$ cat src/rtl/card_dealer_if.sv
// Request/response bundle between the card dealer and its controller
// (game FSM / MIPS I/O side).
interface card_dealer_if;
    logic        seed_load;
    logic [31:0] seed_in;
    logic        shuffle;
    logic        deal_req;
    logic        deal_ready;
    logic        card_valid;
    logic [5:0]  card;
    logic [3:0]  rank;
    logic [1:0]  suit;
    logic [5:0]  cards_left;
    logic        deck_empty;

    modport master (
        output seed_load, seed_in, shuffle, deal_req,
        input  deal_ready, card_valid, card, rank, suit, cards_left, deck_empty
    );

    modport slave (
        input  seed_load, seed_in, shuffle, deal_req,
        output deal_ready, card_valid, card, rank, suit, cards_left, deck_empty
    );
endinterface

$ cat src/rtl/card_dealer.sv
// Deals unique cards from a 52-card deck: xorshift32 draw, bit-serial mod 52,
// then linear probing of the dealt mask until a free slot is found.
module card_dealer #(
    parameter logic [31:0] SEED = 32'h0000_0001
) (
    input logic        clock,
    input logic        reset,
    card_dealer_if.slave bus
);
    typedef enum logic [2:0] {IDLE, STEP, REDUCE, PROBE, EMIT} state_t;

    state_t      state, state_nx;
    logic [31:0] rng, shreg;
    logic [5:0]  rem, cnt, idx;
    logic [51:0] mask;
    logic [5:0]  card, cards_left;
    logic [3:0]  rank;
    logic [1:0]  suit;

    function automatic logic [31:0] xorshift(input logic [31:0] x);
        logic [31:0] y;
        y = x ^ (x << 13);
        y = y ^ (y >> 17);
        y = y ^ (y << 5);
        return y;
    endfunction

    logic [31:0] rng_nx;
    logic [6:0]  t;
    logic [5:0]  rem_nx, idx_wrap, base, rank_full;
    logic [1:0]  suit_nx;

    always_comb begin
        rng_nx   = xorshift(rng);
        t        = {rem, shreg[31]};
        rem_nx   = (t >= 7'd52) ? 6'(t - 7'd52) : t[5:0];
        idx_wrap = (idx == 6'd51) ? 6'd0 : idx + 6'd1;
        if (idx >= 6'd39)      suit_nx = 2'd3;
        else if (idx >= 6'd26) suit_nx = 2'd2;
        else if (idx >= 6'd13) suit_nx = 2'd1;
        else                   suit_nx = 2'd0;
        base      = 6'(suit_nx) * 6'd13;
        rank_full = idx - base + 6'd1;
    end

    always_ff @(posedge clock) begin
        if (reset) state <= IDLE;
        else       state <= state_nx;
    end

    always_comb begin
        state_nx = state;
        if (bus.shuffle) begin
            state_nx = IDLE;
        end else begin
            case (state)
                IDLE:    if (bus.deal_req && bus.deal_ready) state_nx = STEP;
                STEP:    state_nx = REDUCE;
                REDUCE:  if (cnt == 6'd1) state_nx = PROBE;
                PROBE:   if (!mask[idx]) state_nx = EMIT;
                EMIT:    state_nx = IDLE;
                default: state_nx = IDLE;
            endcase
        end
    end

    always_ff @(posedge clock) begin
        if (reset) begin
            rng        <= SEED;
            shreg      <= '0;
            rem        <= '0;
            cnt        <= '0;
            idx        <= '0;
            mask       <= '0;
            card       <= '0;
            rank       <= '0;
            suit       <= '0;
            cards_left <= 6'd52;
        end else begin
            // A running deal already copied its draw into shreg, so reseeding
            // mid-deal only affects the next request.
            if (bus.seed_load)
                rng <= (bus.seed_in == 32'd0) ? SEED : bus.seed_in;
            else if (!bus.shuffle && state == STEP)
                rng <= rng_nx;

            if (bus.shuffle) begin
                mask       <= '0;
                cards_left <= 6'd52;
            end else begin
                case (state)
                    STEP: begin
                        shreg <= rng_nx;
                        rem   <= '0;
                        cnt   <= 6'd32;
                    end
                    REDUCE: begin
                        rem   <= rem_nx;
                        idx   <= rem_nx;
                        shreg <= shreg << 1;
                        cnt   <= cnt - 6'd1;
                    end
                    PROBE: begin
                        if (mask[idx]) begin
                            idx <= idx_wrap;
                        end else begin
                            mask[idx]  <= 1'b1;
                            cards_left <= cards_left - 6'd1;
                            card       <= idx + 6'd1;
                            rank       <= rank_full[3:0];
                            suit       <= suit_nx;
                        end
                    end
                    default: ;
                endcase
            end
        end
    end

    assign bus.deck_empty = (cards_left == 6'd0);
    assign bus.deal_ready = (state == IDLE) && (cards_left != 6'd0);
    assign bus.card_valid = (state == EMIT);
    assign bus.card       = card;
    assign bus.rank       = rank;
    assign bus.suit       = suit;
    assign bus.cards_left = cards_left;
endmodule

$ cat src/flat_wrapper.sv
// flat-port wrapper written by rule: the top's interface ports become plain ports
module card_dealer_flat 
#(
    parameter logic [31:0] SEED = 32'h0000_0001
)
  (clock, reset, bus_seed_load, bus_seed_in, bus_shuffle, bus_deal_req, bus_deal_ready, bus_card_valid, bus_card, bus_rank, bus_suit, bus_cards_left, bus_deck_empty);
  card_dealer_if bus_i ();
  input logic clock;
  input logic reset;
  input wire logic [$bits(bus_i.seed_load)-1:0] bus_seed_load;
  input wire logic [$bits(bus_i.seed_in)-1:0] bus_seed_in;
  input wire logic [$bits(bus_i.shuffle)-1:0] bus_shuffle;
  input wire logic [$bits(bus_i.deal_req)-1:0] bus_deal_req;
  output wire logic [$bits(bus_i.deal_ready)-1:0] bus_deal_ready;
  output wire logic [$bits(bus_i.card_valid)-1:0] bus_card_valid;
  output wire logic [$bits(bus_i.card)-1:0] bus_card;
  output wire logic [$bits(bus_i.rank)-1:0] bus_rank;
  output wire logic [$bits(bus_i.suit)-1:0] bus_suit;
  output wire logic [$bits(bus_i.cards_left)-1:0] bus_cards_left;
  output wire logic [$bits(bus_i.deck_empty)-1:0] bus_deck_empty;
  assign bus_i.seed_load = bus_seed_load;
  assign bus_i.seed_in = bus_seed_in;
  assign bus_i.shuffle = bus_shuffle;
  assign bus_i.deal_req = bus_deal_req;
  assign bus_deal_ready = bus_i.deal_ready;
  assign bus_card_valid = bus_i.card_valid;
  assign bus_card = bus_i.card;
  assign bus_rank = bus_i.rank;
  assign bus_suit = bus_i.suit;
  assign bus_cards_left = bus_i.cards_left;
  assign bus_deck_empty = bus_i.deck_empty;
  card_dealer #(.SEED(SEED)) u_core (.clock(clock), .reset(reset), .bus(bus_i));
endmodule
$ cat config.mk
export PLATFORM = ihp-sg13g2
export DESIGN_NAME = card_dealer_flat
export DESIGN_NICKNAME = d
export VERILOG_FILES = /design/src/rtl/card_dealer_if.sv /design/src/rtl/card_dealer.sv /design/src/flat_wrapper.sv
export SDC_FILE = /design/constraint.sdc
export NUM_CORES = 1
export LEC_CHECK = 0
export BUFFER_PORTS_ARGS = -buffer_cell sg13g2_buf_2
export CAP_MARGIN = 20
export CORE_ASPECT_RATIO = 0.75
export CORE_UTILIZATION = 36
export DETAILED_ROUTE_END_ITERATION = 12
export MAX_ROUTING_LAYER = Metal4
export PLACE_DENSITY = 0.55
export SYNTH_ARGS = -nofsm -noshare
export SYNTH_HDL_FRONTEND = slang
export SYNTH_SLANG_ARGS = --single-unit
$ cat constraint.sdc
create_clock -name clock -period 5 [get_ports clock]
set_clock_uncertainty 0.2 [all_clocks]
set_input_delay 0.5 -clock clock [delete_from_list [all_inputs] [get_ports clock]]
set_output_delay 0.5 -clock clock [all_outputs]
set_load 0.02 [all_outputs]
==> results of run 1 <==
cells by family (layout without fill, tap and decap cells):
family,after synthesis,count (layout),share of synthesized area (%)
AOI/OAI and AO/OA,233,233,12.94
xor gates and xnor gates,119,119,10.12
DFF,155,155,44.49
other,1,155,0.04252
muxes,21,21,2.817
buffers and inverters,121,221,6.697
and+or+nand+nor,474,474,22.90
worst max-delay path by stage:
stage,slack (ns),end,startpoint,depth (start not counted)
2_1_floorplan,3.19,u_core.cnt[4],bus_shuffle,9
3_3_place_gp,2.38,u_core.bus.rank[2],u_core.idx[1],12
3_5_place_dp,2.28,u_core.bus.card[5],u_core.idx[1],12
4_1_cts,2.26,u_core.bus.card[5],u_core.idx[1],12
5_1_grt,2.03,u_core.bus.card[5],u_core.idx[0],11
6_report,2.29,u_core.bus.card[5],u_core.idx[1],12
sequential cells by signal, summed over array words and instances (netlist names):
register / flops
u_core.mask: 52
u_core.rng: 32
u_core.shreg: 32
u_core.bus.card: 6
u_core.bus.cards_left: 6
u_core.cnt: 6
u_core.idx: 6
u_core.rem: 6
u_core.bus.rank: 4
u_core.state: 3
u_core.bus.suit: 2
through the flow:
stage | instances | power [uW]
6_report | 1378 | 3367
5_1_grt | 1378 | 3482
4_1_cts | 1378 | 3384
3_5_place_dp | 1324 | 1990
3_3_place_gp | 1324 | 1989
2_1_floorplan | 1278 | 1917
power groups by stage:
stage	clock [uW]	combinational, uW	sequential, uW
2_1_floorplan	0	184	1730
3_3_place_gp	0	246	1740
3_5_place_dp	0	246	1740
4_1_cts	1410	247	1730
5_1_grt	1470	279	1730
6_report	1390	248	1730
routing by layer:
metal	routed length (um)	up-vias	share of wire (%)	GRT usage (%)
Metal2	15920	3577	44	14.76
Metal1	-	4234	-	-
Metal3	19570	99	54	14.99
Metal5	0	-	0	-
Metal4	543	0	1.5	0
worst reg2reg max path: cells and delay by family, from the launching register on:
family | cells | stage delay (ns)
AND/OR/NAND/NOR | 4 | 0.68
flip-flops | 1 | 0.24
multiplexers | 1 | 0.22
AO/OA/AOI/OAI | 2 | 0.29
buffers and inverters | 5 | 0.94
cells in the final DEF (no fill, tap or decap), types with 3 or more instances in the layout:
cell type / Yosys / final
xnor2_1: 78 / 78
buf_16: 3 / 16
nand2b_1: 26 / 26
inv_1: 9 / 14
and3_1: 5 / 5
nor3_1: 52 / 52
and2_1: 10 / 10
buf_2: 11 / 57
mux4_1: 5 / 5
tiehi: 1 / 155
nor2b_1: 17 / 17
buf_8: 5 / 33
a22oi_1: 9 / 9
a21oi_1: 99 / 99
nand4_1: 11 / 11
a221oi_1: 11 / 11
o21ai_1: 109 / 109
nor2_1: 183 / 183
dfrbpq_1: 155 / 155
or2_1: 6 / 6
nand3_1: 22 / 22
buf_1: 82 / 99
xor2_1: 41 / 41
a21o_1: 5 / 5
nand2_1: 111 / 111
and4_1: 3 / 3
nor4_1: 14 / 14
nand3b_1: 3 / 3
mux2_1: 16 / 16
cell type report:
| class | instances | area share, % |
|---|---|---|
| multi-input cells | 847 | 41.89 |
| flip-flops and latches | 155 | 38.21 |
| clock inverters | 5 | 0.1369 |
| clock buffers | 49 | 7.569 |
| inverters | 11 | 0.3195 |
| tie cells | 155 | 5.661 |
| repair buffers | 156 | 6.218 |
==> impl_metrics.ini, run 1 <==
[logic_synthesis]
synth_seq_area_share_pct = 44.49
ys_ff_latch = 155
synth.most_common_cell = nor2_1
netlist_top_cells_area = dfrbpq_1 (44%), nor2_1 (7.8%), xnor2_1 (6.6%), o21ai_1 (5.8%), a21oi_1 (5.3%)
synth_cell_types = 38
synth_top_cell_area_share_pct = 44.49
syn_inst = 1124
ys.flop_type = dfrbpq_1
netlist_area_mm2 = 0.01707
syn_avg_cell_area_um2 = 15.19
yosysWarnings = 1
synth_top_area_cell = dfrbpq_1
synthTopCellsByCount = nor2_1 (183), dfrbpq_1 (155), nand2_1 (111), o21ai_1 (109), a21oi_1 (99)

[sta]
worstMarginPinSlew_ns = 0.4875
slew_viol_final = 0
min_period_ns = 2.710
worst_slack_ns = 2.290
finalSetupTns_ns = 0
fanout_violations = 1
whs_ns = 0.08285
finalCritPeriodShare_pct = 54.20
setup_violations = 0
timing.fmax_ghz = 0.3690
hold_viol_final = 0
grt_setup_unrepaired = false
max_slew_margin_pct = 80.56

[layout]
post-route-util_pct = 42.74
multiInputGateArea_mm2 = 0.008324
num_antenna_cells = 0
n_fill_cell = 2925
nets = 1412
regArea_mm2 = 0.007593
final_area_mm2 = 0.01987
drive_above_1_share_pct = 8.345
syn_to_final_growth_pct = 16.43

[setup_path]
slowest_delay_ns = 0.36
rr_endpoint = u_core.bus.card[5]
cp.buffers_inverters = 5
cp_max_fo = 8
crit_family = buffers and inverters
arrival_ns = 2.76
worst-setup-path-type = reg -> reg
crit_slowest_cell = nand4_1
r2r_setup_slack_ns = 2.29
reg2reg_depth = 12
end_kind = register
r2r_start = u_core.idx[1]
cp.required_ns = 5.05
cpMostUsedCell = buf_1
critical_path.cell_chain = buf_1 -> buf_1 -> mux2_1 -> nor2_2 -> o21ai_1 -> a221oi_1 -> nand4_1 -> buf_1 -> buf_1 -> buf_1 -> nor4_1 -> nor3_1
start_kind = register

[clock_network]
numCtsBuffers = 49
postCtsSetupRepairBufs = 0
cts_resized = 0
clock_path_buffers = 3
cts_hold_buf = 0
clk_latency_ns = 0.37
cts_htree_levels = 5
cts_tree = built
root_buffer = buf_8
path_clk_slew_ns = 0.03
cts_sinks = 155

[power]
power_frac_clock_pct = 41.3
ir_drop_mv = 10.37
combPwrFrac_pct = 7.4
p_switching_uw = 607.5
p_per_area_mw_per_mm2 = 169.4
internal_power_uw = 2758
p_sw_share_pct = 18.04
p_leak_uw = 1.745
seqPwrFrac_pct = 51.4

[place]
port_buffers = 57
place_worst_setup_slack_ns = 2.283
place_congestion = 0.6310
dpl_cell_area_mm2 = 0.01834
dp.final_hpwl_mm = 28.13

[grt]
grt_pass1_vias = 8467
antenna_found_initial = 0
track_usage_pct = 10.29
grt.overflow.total = 0
grt_max_degree = 17
grt_pass1_wl_mm = 56.31

[worst_hold_path]
min_path_cells = 2
hold_class = reg -> reg
hp-start = u_core.mask[36]
whs_endpoint = u_core.mask[36]

[routing]
ant_nets = 0
drt_wl_total_mm = 36.03
firstDrtPassIters = 5
drc = 0
drt-initial-drc-count = 309
via_count = 7910
viasPerCell = 5.740
routedWlPerCell_um = 26.15

[floorplanning]
chipWidth_um = 286.4
row_count = 49
core_mm2 = 0.04650
die_area_mm2 = 0.06404
tap_cells = 0
ioPinCount = 58
start_util_pct = 36.71
die_h_um = 223.6

[outcome]
violations = max-fanout violations
status = finished, violations left

[run]
max_cap_viol_count = 0
Power figures use the tool's default switching activity.
==> run 2, diff against run 1 <==
--- a/config.mk
+++ b/config.mk
@@ -11,7 +11,7 @@
 export CORE_UTILIZATION = 36
 export DETAILED_ROUTE_END_ITERATION = 12
 export MAX_ROUTING_LAYER = Metal4
-export PLACE_DENSITY = 0.55
+export PLACE_DENSITY = 0.57
 export SYNTH_ARGS = -nofsm -noshare
 export SYNTH_HDL_FRONTEND = slang
 export SYNTH_SLANG_ARGS = --single-unit
==> constraint.sdc (replaced) <==
create_clock -name clock -period 2.4 [get_ports clock]
set_clock_uncertainty 0.2 [all_clocks]
set_input_delay 0.24 -clock clock [delete_from_list [all_inputs] [get_ports clock]]
set_output_delay 0.24 -clock clock [all_outputs]
set_load 0.02 [all_outputs]
==> impl_metrics.ini, run 2 (same netlist as run 1, synthesis figures left out) <==
[outcome]
status = finished, violations left
violations = max-fanout violations

[grt]
grtUsagemetal2_pct = 15.71
track_usage_pct = 10.44
grt_pass1_vias = 8714
grt.metal3_usage_pct = 14.50
busiest_layer = Metal2
grt_pass1_wl_mm = 57.36
grt_max_degree = 17
antenna_found_initial = 0
grt.overflow.total = 0
grtUsagemetal4_pct = 0.1318

[power]
seqPwrFrac_pct = 50.9
p_per_area_mw_per_mm2 = 341.0
p_sw_share_pct = 18.20
power_frac_clock_pct = 41.0
internal_power_uw = 5784
ir_drop_mv = 3.895
combPwrFrac_pct = 8.0
p_leak_uw = 1.703
p_switching_uw = 1288

[place]
place_worst_setup_slack_ns = 0.1828
dpl_cell_area_mm2 = 0.01857
dp.final_hpwl_mm = 28.26
place_congestion = 0.6135
port_buffers = 57

[clock_network]
cts_tree = built
path_clk_slew_ns = 0.03
root_buffer = buf_8
clk_latency_ns = 0.37
cts_htree_levels = 5
cts_sinks = 155
clock_path_buffers = 3
numCtsBuffers = 49

[routing]
viasPerCell = 5.720
route.metal4.wl_um = 756
metal3_length_mm = 18.99
drt_wl_total_mm = 36.80
drt-initial-drc-count = 361
ant_nets = 0
wl_metal2_mm = 17.05
firstDrtPassIters = 5
via_count = 8225
routedWlPerCell_um = 25.59
drc = 0

[sta]
hold_viol_final = 0
min_period_ns = 2.207
timing.fmax_ghz = 0.4532
max_slew_margin_pct = 77.95
slew_viol_final = 0
worst_slack_ns = 0.1933
whs_ns = 0.05980
setup_violations = 0
finalCritPeriodShare_pct = 91.94
grt_setup_unrepaired = false
fanout_violations = 1
finalSetupTns_ns = 0
worstMarginPinSlew_ns = 0.5528

[setup_path]
startpoint = u_core.idx[2]
r2r_setup_slack_ns = 0.19
cp_max_fo = 8
worstSetupEndpoint = u_core.bus.card[1]
path_depth = 10
arrival_ns = 2.24
crit_slowest_cell = dfrbpq_1
slowest_delay_ns = 0.29
cp.buffers_inverters = 3
cp.required_ns = 2.43
end_kind = register
start_kind = register
reg2reg_depth = 10
critical_path.cell_chain = buf_2 -> nor2b_1 -> nor2b_1 -> nor4_1 -> a221oi_1 -> and4_1 -> buf_4 -> buf_1 -> a21oi_1 -> nor3_1
cpMostUsedCell = nor2b_1
crit_family = simple AND/OR/NAND/NOR gates
r2r_start = u_core.idx[2]
rr_endpoint = u_core.bus.card[1]
worst-setup-path-type = reg -> reg

[layout]
top_register = u_core.mask
final_area_mm2 = 0.02074
final_cell_mix = nor2_1 (183), tiehi (155), dfrbpq_1 (154), nand2_1 (111), o21ai_1 (109)
drive_above_1_share_pct = 8.971
post-route-util_pct = 44.61
largest_reg_flops = 52
nets = 1472
num_antenna_cells = 0
n_fill_cell = 2886
final_common_cell = nor2_1
syn_to_final_growth_pct = 21.54
reg_top3 = u_core.mask x52, u_core.rng x32, u_core.shreg x32

[floorplanning]
row_count = 49
core_mm2 = 0.04650
ioPinCount = 58
start_util_pct = 36.71
die_area_mm2 = 0.06404
chipWidth_um = 286.4
tap_cells = 0
die_h_um = 223.6

[worst_hold_path]
hold_class = in -> reg

[run]
max_cap_viol_count = 0
-- run 2: tightest hold or removal path: cells and delay by family --
| kind | cells | cell delay, ns |
|---|---|---|
| AOI/OAI and AO/OA | 1 | 0.09 |
| and+or+nand+nor | 1 | 0.03 |
| buffers and inverters | 2 | 0.23 |
-- run 2: per-layer routing --
layer	share of wire, %	vias to the layer above
Metal4	2.1	0
Metal1	-	4357
Metal5	0	-
Metal2	46	3720
Metal3	52	148
-- run 2: worst min-delay path by stage --
stage	endpoint	slack (ns)	cells past startpoint	from
final	u_core.rng[4]	0.06	4	bus_seed_load
after global routing	u_core.rng[23]	0.06	4	bus_seed_load
after CTS	u_core.rng[31]	0.03	4	bus_seed_load
after detailed placement	u_core.mask[23]	0.07	2	u_core.mask[23]
after global placement	u_core.mask[13]	0.07	2	u_core.mask[13]
after floorplan	u_core.mask[1]	0.06	2	u_core.mask[1]
-- run 2: repair_timing --
action	in CTS	in global routing
endpoints found under the hold margin	37	0
gates resized for setup	0	1
hold buffers	39	0
setup endpoints to repair	0	3
setup buffers	0	0
-- run 2: per-stage QoR --
step / cells / total power (uW)
5_1_grt: 1438 / 7296
6_report: 1438 / 7074
3_3_place_gp: 1345 / 4151
2_1_floorplan: 1278 / 3994
3_5_place_dp: 1345 / 4152
4_1_cts: 1438 / 7099
-- run 2: area by class of cell --
cell class	instances	area (um2)	share of cell area, %
sequential	155	7595	36.61
tie	155	1125	5.423
inverter	11	63.50	0.3061
timing repair buffer	216	2105	10.15
multi-input combinational	847	8324	40.13
clock inverter	5	27.22	0.1312
clock buffer	49	1504	7.251
-- run 2: power groups by stage --
stage	clock (uW)	sequential (uW)	combinational, uW
6_report	2900	3600	569
5_1_grt	3060	3610	629
4_1_cts	2930	3600	561
3_5_place_dp	0	3630	518
3_3_place_gp	0	3630	517
2_1_floorplan	0	3610	384
